==> config.mk <==
export PLATFORM = asap7
export DESIGN_NAME = fetch_queue
export DESIGN_NICKNAME = d
export VERILOG_FILES = /design/src/rtl/fetch_queue.sv
export SDC_FILE = /design/constraint.sdc
export NUM_CORES = 1
export LEC_CHECK = 0
export ABC_AREA = 1
export CORE_ASPECT_RATIO = 1.5
export CORE_UTILIZATION = 60
export CORNER = TC
export DETAILED_ROUTE_END_ITERATION = 8
export DONT_BUFFER_PORTS = 1
export HOLD_SLACK_MARGIN = 5.0
export PLACE_DENSITY = 0.84
export RECOVER_POWER = 50
export SLEW_MARGIN = 10
export SYNTH_ARGS = -nofsm -noshare
export SYNTH_HDL_FRONTEND = slang
export SYNTH_SLANG_ARGS = --single-unit
==> constraint.sdc <==
# times in ps, capacitances in fF
create_clock -name clock -period 335 [get_ports clock]
set_input_delay 83.75 -clock clock [delete_from_list [all_inputs] [get_ports clock]]
set_output_delay 83.75 -clock clock [all_outputs]
set_load 1 [all_outputs]
==> src/rtl/fetch_queue.sv <==
// Instruction queue between fetch and decode: a DEPTH-entry circular buffer of
// {pc, instruction, misaligned}. It is emptied by a flush on a redirect.
module fetch_queue #(
  parameter int DEPTH     = 4,
  parameter int PTR_WIDTH = 2
) (
  input  logic                 clock,
  input  logic                 reset,
  input  logic                 in_valid,
  input  logic [31:0]          in_pc,
  input  logic [31:0]          in_instruction,
  output logic                 in_ready,
  input  logic                 flush,
  output logic                 out_valid,
  output logic [31:0]          out_pc,
  output logic [31:0]          out_instruction,
  output logic                 out_misaligned,
  input  logic                 out_ready,
  output logic [PTR_WIDTH:0]   count
);

  localparam logic [PTR_WIDTH:0]   FULL_CNT = (PTR_WIDTH + 1)'(DEPTH);
  localparam logic [PTR_WIDTH:0]   CNT_ONE  = (PTR_WIDTH + 1)'(1);
  localparam logic [PTR_WIDTH-1:0] PTR_ONE  = PTR_WIDTH'(1);

  logic [PTR_WIDTH-1:0] wptr_q, wptr_d;
  logic [PTR_WIDTH-1:0] rptr_q, rptr_d;
  logic [PTR_WIDTH:0]   cnt_q, cnt_d;

  logic [31:0] pc_mem_q   [DEPTH];
  logic [31:0] pc_mem_d   [DEPTH];
  logic [31:0] inst_mem_q [DEPTH];
  logic [31:0] inst_mem_d [DEPTH];
  logic        mis_mem_q  [DEPTH];
  logic        mis_mem_d  [DEPTH];

  logic push;
  logic pop;

  // Handshake: a transfer happens on a rising edge where valid & ready are both
  // high and flush is low. in_ready depends on registered occupancy only, so a
  // full queue never accepts in the same cycle that decode pops.
  assign in_ready  = (cnt_q != FULL_CNT);
  assign out_valid = (cnt_q != '0);
  assign push      = in_valid & in_ready & ~flush;
  assign pop       = out_valid & out_ready & ~flush;
  assign count     = cnt_q;

  // Head is read straight from storage; zeroed while empty so stale data never leaks.
  assign out_pc          = out_valid ? pc_mem_q[rptr_q]   : 32'h0;
  assign out_instruction = out_valid ? inst_mem_q[rptr_q] : 32'h0;
  assign out_misaligned  = out_valid ? mis_mem_q[rptr_q]  : 1'b0;

  always_comb begin
    pc_mem_d   = pc_mem_q;
    inst_mem_d = inst_mem_q;
    mis_mem_d  = mis_mem_q;
    if (push) begin
      pc_mem_d[wptr_q]   = in_pc;
      inst_mem_d[wptr_q] = in_instruction;
      mis_mem_d[wptr_q]  = (in_pc[1:0] != 2'b00);
    end
  end

  always_comb begin
    wptr_d = wptr_q;
    rptr_d = rptr_q;
    cnt_d  = cnt_q;
    if (flush) begin
      wptr_d = '0;
      rptr_d = '0;
      cnt_d  = '0;
    end else begin
      if (push) wptr_d = wptr_q + PTR_ONE;
      if (pop)  rptr_d = rptr_q + PTR_ONE;
      if (push && !pop)      cnt_d = cnt_q + CNT_ONE;
      else if (pop && !push) cnt_d = cnt_q - CNT_ONE;
    end
  end

  always_ff @(posedge clock) begin
    if (reset) begin
      wptr_q <= '0;
      rptr_q <= '0;
      cnt_q  <= '0;
    end else begin
      wptr_q <= wptr_d;
      rptr_q <= rptr_d;
      cnt_q  <= cnt_d;
    end
  end

  // Storage needs no reset: out_valid masks every entry that is not live.
  always_ff @(posedge clock) begin
    pc_mem_q   <= pc_mem_d;
    inst_mem_q <= inst_mem_d;
    mis_mem_q  <= mis_mem_d;
  end

endmodule
==> results of run 1 <==
-- what timing repair did --
action | in CTS | in global routing
endpoints found under the setup margin | 66 | 66
pin swaps | 31 | 21
hold buffers | 91 | 49
endpoints found under the hold margin | 260 | 125
resized for setup | 28 | 12
cloned | 3 | 3
setup buffers | 2 | 3
-- area by class of cell --
| type | instances | share of cell area |
|---|---|---|
| Multi-Input combinational cell | 886 | 0.437 |
| Sequential cell | 267 | 0.407 |
| Timing Repair Buffer | 190 | 0.0912 |
| Clock buffer | 51 | 0.0349 |
| Tap cell | 152 | 0.0231 |
| Inverter | 27 | 0.00708 |
-- cells by family (layout without fill, tap and decap cells) --
group / after synthesis / after routing / synth area share
AOI/OAI and AO/OA: 618 / 618 / 0.349
DFF: 267 / 267 / 0.454
and+or+nand+nor: 266 / 266 / 0.137
buffers and inverters: 135 / 268 / 0.0579
xor gates and xnor gates: 2 / 2 / 0.00187
-- sequential cells by signal, indices dropped and copies added, names as in the netlist --
signal	flops
pc_mem_q	128
mis_mem_q	4
inst_mem_q	128
wptr_q	2
rptr_q	2
count	3
-- where the power goes --
group | switching (mW) | internal, mW
clock | 0.314 | 0.355
combinational | 0.149 | 0.203
sequential | 0.0853 | 1.14
-- stage by stage --
step	std cells	total power, mW	hold WS [ps]	setup TNS, ps	worst slack, ps
final	1573	2.25	12.3	-5782	-61.7
after global routing	1573	2.30	5.13	-8390	-72.1
after CTS	1518	2.24	5.03	-3664	-58.4
after detailed placement	1371	1.56	52.0	0	24.4
after global placement	1371	1.55	51.5	0	30.8
after floorplan	1288	1.53	50.5	0	41.4
-- placed cells by master (no fill, tap or decap) --
cell	n
BUFx4f	6
BUFx12	1
OR3x1	1
OR4x1	1
BUFx16f	4
OR2x2	1
XOR2x2	2
BUFx6f	11
AND3x1	5
BUFx10	4
NAND2x1	12
AO21x1	417
BUFx3	10
INVx3	2
INVx1	23
NAND2x2	2
BUFx4	4
DFFHQNx1	265
DFFHQNx3	1
NOR2x2	2
DFFHQNx2	1
BUFx5	1
INVx5	2
BUFx2	168
AND2x2	2
OAI21x1	29
BUFx8	29
AOI21x1	172
NOR2x1	240
BUFx12f	3
-- routing by layer --
layer | vias up | share of wire | wire length (µm) | global-route usage
M1 | 4599 | - | - | -
M2 | 6330 | 0.34 | 1200 | 0.239
M3 | 694 | 0.52 | 1840 | 0.254
M4 | 110 | 0.10 | 355 | 0.0272
M5 | 0 | 0.032 | 113 | 0.0256
M6 | 0 | 0 | 0 | 0
M7 | - | 0 | 0 | 0
-- how the worst min path moves through the flow --
| stage | from | end | depth (start not counted) |
|---|---|---|---|
| 4_1_cts | in_pc[2] | pc_mem_q[66] | 2 |
| 3_3_place_gp | inst_mem_q[19] | inst_mem_q[19] | 1 |
| 5_1_grt | in_pc[25] | pc_mem_q[57] | 3 |
| 6_report | in_pc[25] | pc_mem_q[57] | 3 |
| 3_5_place_dp | inst_mem_q[0] | inst_mem_q[0] | 1 |
| 2_1_floorplan | inst_mem_q[0] | inst_mem_q[0] | 1 |
-- worst min-delay path: stages --
cell	delay, ps
BUFx2	21
NOR2x2	11
AOI21x1	7
==> results.cfg, run 1 <==
[clocking]
worst_setup_hold_path_clk_slew_ps = 17
cts.sink_count = 267
cts_max_level = 1
cts.root.buffer_cell = BUFx4
max-clock-path-buffers = 3
cts_buffers = 29
clkLatencyLatePin_ps = 101
cts_tree = built

[global_routing]
grt_pass1_vias = 11000
global_route_wire_length_before_repair_um = 5350
grt.overflow.total = 0
grt_max_degree = 69
grt_use_total = 0.113

[yosys]
sequential_element_share_of_the_synthesized_area = 0.454
synth_flop_cell = DFFHQNx1
ys_seq_elements = 267
netlist_top_cells_area = DFFHQNx1 45%, AO21x1 21%, NOR2x1 12%
mappedNetlistNets = 1357
yosysTopAreaCell = DFFHQNx1
post_synth_instance_area_um2 = 172
yosys_warnings = 1
synth_top_cells_by_count = 417 x AO21x1, 267 x DFFHQNx1, 242 x NOR2x1, 172 x AOI21x1, 86 x BUFx2
synthMostInstantiatedCell = AO21x1
yosysUniqueCellTypes = 20
synth_cells = 1288
synthArstFlopShare = 0
share_of_yosys_cell_area_claimed_by_the_top_area_cell_type = 0.454
syn_area_per_cell_um2 = 0.133

[sta]
max_fclk_ghz = 2.52
tmin_final_ps = 397
rsz0062_at_grt = yes
finalWorstSetupSlack_ps = -61.7
period_share = 1.18
hold_viol_final = 0
drv_slew = 0
finalSetupViolCount = 204
fin_worst_skew_ps = 8.39
max_slew.worst_pin.slew_ps = 178
max_slew_margin = 0.443

[layout]
post_route_cells_drive_above_1_share = 0.180
final.fill_count = 1341
finalNetCount = 1470
post-route-util = 0.678
multiInputGateArea_um2 = 83.8
flow.area_growth_from_synthesis_pct = 11.6
insertedDiodeCount = 0
finish.instance_area_um2 = 192
area_of_all_sequential_standard_cells_um2 = 77.9

[power]
power_per_cell_area_nw_per_um2 = 11700
max-vdd-ir-drop_mv = 4.13
leakage_power_total_nw = 173

[worst_setup_path]
r2r_start = count[0]
worst_reg2reg_path_depth = 10
critPathArrivalTime_ps = 313
path_cells = BUFx8 > AO21x1 > AO21x1 > AOI21x1
critical_path.max_stage_delay_ps = 79
critical_path_class = reg2out
worstPathMaxFanout = 34
cp-startpoint = rptr_q[0]
crit_path_frequent_cell = AO21x1
timing.critical_path.buf_inv = 1
critPathCaptureType = primary output
crit_slowest_cell = DFFHQNx2
worst-path-stages = 4
critical_path_required_ps = 251
critical_path.reg2reg.endpoint = pc_mem_q[28]
reg_to_reg_setup_timing_slack_ps = -60
largest_delay_contributor_family_on_the_critical_path = flip-flops
timing.critical_path.to = out_instruction[19]
critPathLaunchType = flip-flop

[die]
chipHeight_um = 22.7
die_area_um2 = 359
placeableCoreArea_um2 = 283
die_w_um = 15.8
ios = 139
initial_utilization = 0.607
fp-row-count = 76

[run_status]
violated_checks = setup timing
run_status = complete, but fails checks

[hold_path]
min-delay-path-class = in2reg

[routing]
avgRoutedWirePerCell_um = 2.23
vias_post_dr = 11700
routed_wl_um = 3510
detail_route.drc_violations = 0
first_pass_iters = 5
antenna_violating_nets_post_route = 0
routed_via_density = 7.46
drt_iter0_markers = 153

[job]
drv.max_cap_violation_count = 0

[placement]
gp_congestion = 0.537
dpl_cell_area_um2 = 173
port_buffers = 0
hpwl_um = 2080
(Power assumes the default switching activity.)
==> run 2: changes to the inputs <==
- ABC_AREA: 1 -> unset
- MAX_ROUTING_LAYER: unset -> M5
==> results.cfg, run 2 <==
[run_status]
run_status = complete, but fails checks
violated_checks = setup timing

[sta]
fin_worst_skew_ps = 6.99
hold_viol_final = 0
tmin_final_ps = 387
hold-worst-slack_ps = 7.44
timing.setup.tns_ps = -3276
period_share = 1.16
max_slew_margin = 0.326
finalSetupViolCount = 103
max_slew.worst_pin.slew_ps = 216
max_fclk_ghz = 2.58
finalWorstSetupSlack_ps = -52.0
drv_slew = 0
rsz0062_at_grt = yes

[die]
die_w_um = 16.3
placeableCoreArea_um2 = 304
chipHeight_um = 23.5
ios = 139
fp-row-count = 79
die_area_um2 = 383
initial_utilization = 0.606

[yosys]
post_synth_instance_area_um2 = 184
synth_top_cells_by_count = 267 x DFFHQNx1, 189 x AO21x1, 140 x INVx1, 136 x AND3x1, 135 x AOI21x1
share_of_yosys_cell_area_claimed_by_the_top_area_cell_type = 0.423
synth_cells = 1429
synthArstFlopShare = 0
ys_seq_elements = 267
yosys_warnings = 1
yosysUniqueCellTypes = 23
syn_area_per_cell_um2 = 0.129
synth_flop_cell = DFFHQNx1
yosysTopAreaCell = DFFHQNx1
synthMostInstantiatedCell = DFFHQNx1
mappedNetlistNets = 1498
sequential_element_share_of_the_synthesized_area = 0.423
netlist_top_cells_area = DFFHQNx1 42%, AO21x1 9.0%, AOI21x1 8.5%

[clocking]
cts.root.buffer_cell = BUFx8
clkLatencyLatePin_ps = 82
cts.sink_count = 267
worst_setup_hold_path_clk_slew_ps = 19
cts_buffers = 14
max-clock-path-buffers = 3
cts_max_level = 1
cts_tree = built

[hold_path]
min_from = in_pc[25]
whs_path_depth = 1
worstHoldEndpoint = pc_mem_q[121]
min-delay-path-class = in2reg

[routing]
detail_route.drc_violations = 0
detailroute.wirelength.m3_um = 2130
m4_wire_len_um = 509
drt_iter0_markers = 280
antenna_violating_nets_post_route = 0
avgRoutedWirePerCell_um = 2.51
wirelength_m2_um = 1300
vias_post_dr = 13000
routed_wl_um = 4070
routed_via_density = 8.02
first_pass_iters = 4

[power]
cellInternalPower_mw = 1.65
p_total_mw = 2.18
pwr-share-comb = 0.156
power_per_cell_area_nw_per_um2 = 11100
p_sw_mw = 0.537
power_frac_seq = 0.548
power.share.clock = 0.297
leakage_power_total_nw = 189
proportion_of_total_power_due_to_net_switching = 0.246
max-vdd-ir-drop_mv = 4.73

[job]
drv.max_cap_violation_count = 0

[global_routing]
grt_pass1_vias = 11800
grt.overflow.total = 0
grt_max_degree = 75
grt_use_total = 0.157
global_route_wire_length_before_repair_um = 6060

[placement]
dpl_cell_area_um2 = 182
gp_congestion = 0.593
post-place-cells = 1490
dp_worst_setup_slack_ps = 24.3
hpwl_um = 2340
port_buffers = 0

[layout]
post-route-util = 0.646
insertedDiodeCount = 0
post_route_cells_drive_above_1_share = 0.323
finish.instance_area_um2 = 196
final_cell_mix = 263 x DFFHQNx1, 189 x AO21x1, 138 x INVx1, 136 x AND3x1, 135 x AOI21x1
layout_top_registers = inst_mem_q (128), pc_mem_q (128), mis_mem_q (4)
final_cell_count_no_fill = 1621
mostFrequentLayoutCell = DFFHQNx1
finalNetCount = 1525
final.fill_count = 1530
flow.area_growth_from_synthesis_pct = 6.64

[worst_setup_path]
critical_path.reg2reg.endpoint = pc_mem_q[82]
critical_path_required_ps = 251
critical_path_class = reg2out
critPathLaunchType = flip-flop
cp-startpoint = rptr_q[0]
reg_to_reg_setup_timing_slack_ps = -27
r2r_start = count[0]
critPathArrivalTime_ps = 303
worstPathMaxFanout = 42
worst_reg2reg_path_depth = 6
critPathCaptureType = primary output
==> run 2: layout make-up <==
type | count | area, µm² | area share
flip-flops and latches | 267 | 77.9 | 0.397
multi-input cells | 883 | 88.2 | 0.449
well taps | 158 | 4.61 | 0.0234
clock buffers | 22 | 5.37 | 0.0273
inverters | 140 | 6.20 | 0.0315
repair buffers | 150 | 14.1 | 0.0719
clock inverters | 1 | 0.0729 | 0.000371
==> run 2: power groups by stage <==
stage / sequential [mW] / combinational (mW) / clock, mW
floorplan: 1.22 / 0.299 / 0
global placement: 1.23 / 0.309 / 0
detailed placement: 1.23 / 0.314 / 0
CTS: 1.19 / 0.330 / 0.649
global route: 1.20 / 0.357 / 0.672
finish: 1.20 / 0.340 / 0.648
==> run 2: critical path, cell delays in order, from the launching register on <==
cell and delay (ps):
DFFHQNx3 75, BUFx3 29, BUFx12f 25, NAND2x2 23, OA211x2 29, OA21x2 22
==> run 2: repair_timing <==
action                     in CTS  in global routing
setup buffers                   4                  6
gates resized for setup        20                 25
hold buffers                   55                 42
hold endpoints to repair       68                 49
setup endpoints to repair      66                 65
gates cloned                    0                  1
==> run 2: cell families after synthesis <==
logic type      Yosys count  share of synthesized area
flops                   267                      0.423
compound gates          593                      0.335
xor+xnor                  4                    0.00348
simple gates            286                      0.137
buf+inv                 279                      0.102
==> run 2: worst max-delay path by stage <==
stage	endpoint	cells past startpoint
after floorplan	out_instruction[0]	6
after global placement	out_pc[20]	4
after detailed placement	wptr_q[1]	5
after CTS	out_pc[22]	5
after global routing	out_pc[5]	5
final	out_pc[16]	5
==> run 2: routing by layer <==
metal  part of all wire  vias up  global-route usage
M1                    -     4932                   -
M2                 0.32     7023               0.258
M3                 0.52      931               0.272
M4                 0.13      121              0.0283
M5                0.030        0              0.0235
M6                    0        0                   -
M7                    0        -                   -
==> run 3: changes to the inputs <==
- CORE_UTILIZATION: 60 -> 62
- PLACE_DENSITY: 0.84 -> 0.86
==> results.cfg, run 3 (synthesized netlist as in run 2, its figures left out) <==
[hold_path]
whs_path_depth = 2
min-delay-path-class = in2reg

[worst_setup_path]
critPathArrivalTime_ps = 320
critPathCaptureType = primary output
critical_path_class = reg2out
worst_reg2reg_path_depth = 9
worstPathMaxFanout = 27
critPathLaunchType = flip-flop
critical_path_required_ps = 251
reg_to_reg_setup_timing_slack_ps = -18

[die]
die_w_um = 16.1
die_area_um2 = 372
fp-row-count = 77
initial_utilization = 0.631
chipHeight_um = 23.1
ios = 139
placeableCoreArea_um2 = 292

[routing]
detailroute.wirelength.m3_um = 2230
routed_via_density = 7.85
detail_route.drc_violations = 0
vias_post_dr = 13300
routed_wl_um = 4080
antenna_violating_nets_post_route = 0
m4_wire_len_um = 401
first_pass_iters = 4
wirelength_m2_um = 1330
drt_iter0_markers = 273
avgRoutedWirePerCell_um = 2.40

[run_status]
violated_checks = setup timing
run_status = complete, but fails checks

[layout]
layout_top_registers = inst_mem_q (128), pc_mem_q (128), mis_mem_q (4)
post-route-util = 0.701
flow.area_growth_from_synthesis_pct = 11.1
mostFrequentLayoutCell = DFFHQNx1
finalNetCount = 1594
final_cell_mix = 263 x DFFHQNx1, 189 x AO21x1, 164 x BUFx2, 137 x INVx1, 136 x AND3x1
insertedDiodeCount = 0
post_route_cells_drive_above_1_share = 0.368

[sta]
hold_viol_final = 0
finalWorstSetupSlack_ps = -68.6
period_share = 1.20
tmin_final_ps = 404
max_slew.worst_pin.slew_ps = 149
rsz0062_at_grt = yes
max_fclk_ghz = 2.48
finalSetupViolCount = 141
max_slew_margin = 0.533
fin_worst_skew_ps = 6.93
drv_slew = 0

[clocking]
cts_buffers = 29
cts_tree = built
clkLatencyLatePin_ps = 102
cts_max_level = 1
max-clock-path-buffers = 3
cts.root.buffer_cell = BUFx4
cts.sink_count = 267
worst_setup_hold_path_clk_slew_ps = 17

[global_routing]
global_route_wire_length_before_repair_um = 6110
grt_max_degree = 78
grt_pass1_vias = 12000
grt.overflow.total = 0
grt_use_total = 0.163

[power]
power_per_cell_area_nw_per_um2 = 11200
max-vdd-ir-drop_mv = 3.39
leakage_power_total_nw = 201
p_total_mw = 2.29

[job]
drv.max_cap_violation_count = 0

[placement]
hpwl_um = 2310
port_buffers = 0
gp_congestion = 0.618
-- run 3: layout make-up --
type	count	area, µm²
clock buffer	53	7.39
fill	1345	87.2
inverter	140	6.18
multi-input combinational	883	89.0
sequential	267	77.9
tap	154	4.49
timing repair buffer	204	19.7
-- run 3: metrics by stage --
stage | setup slack, ps | hold WS [ps] | cell area [µm²] | setup TNS [ps] | cells
after floorplan | 36.4 | 53.6 | 184 | 0 | 1429
after global placement | 28.7 | 54.8 | 182 | 0 | 1488
after detailed placement | 23.1 | 56.1 | 182 | 0 | 1488
after CTS | -61.7 | 5.05 | 199 | -3788 | 1631
after global routing | -82.5 | 5.09 | 205 | -6107 | 1701
final | -68.6 | 10.4 | 205 | -4302 | 1701
-- run 3: worst paths after layout --
kind,start,end
hold / removal,in_instruction[9],inst_mem_q[41]
setup reg to reg,count[0],pc_mem_q[50]
setup / recovery,rptr_q[0],out_instruction[2]
hold reg to reg,mis_mem_q[0],mis_mem_q[0]
-- run 3: timing repair --
action,4_1_cts,5_1_grt
cloned,5,2
pin swaps,19,6
resized for setup,53,17
endpoints found under the hold margin,259,85
endpoints found under the setup margin,66,114
setup buffers,5,9
hold buffers,80,59
-- run 3: metal layers --
metal  vias to the layer above  share of wire  track usage
M5                           0          0.031       0.0282
M3                         907           0.55        0.291
M2                        7217           0.32        0.253
M7                           -              0            -
M1                        5085              -            -
M6                           0              0            -
M4                         137          0.098       0.0275
-- run 3: power by group --
group	internal, mW	switching [mW]	total, mW
sequential	1.13	0.0703	1.20
clock	0.400	0.327	0.726
combinational	0.203	0.166	0.369
-- run 3: critical path, cell delays in order, from the launching register on --
cell and delay (ps):
DFFHQNx3 76, BUFx12f 30, BUFx12f 23, NAND2x1 22, OA211x2 29, OA21x2 22
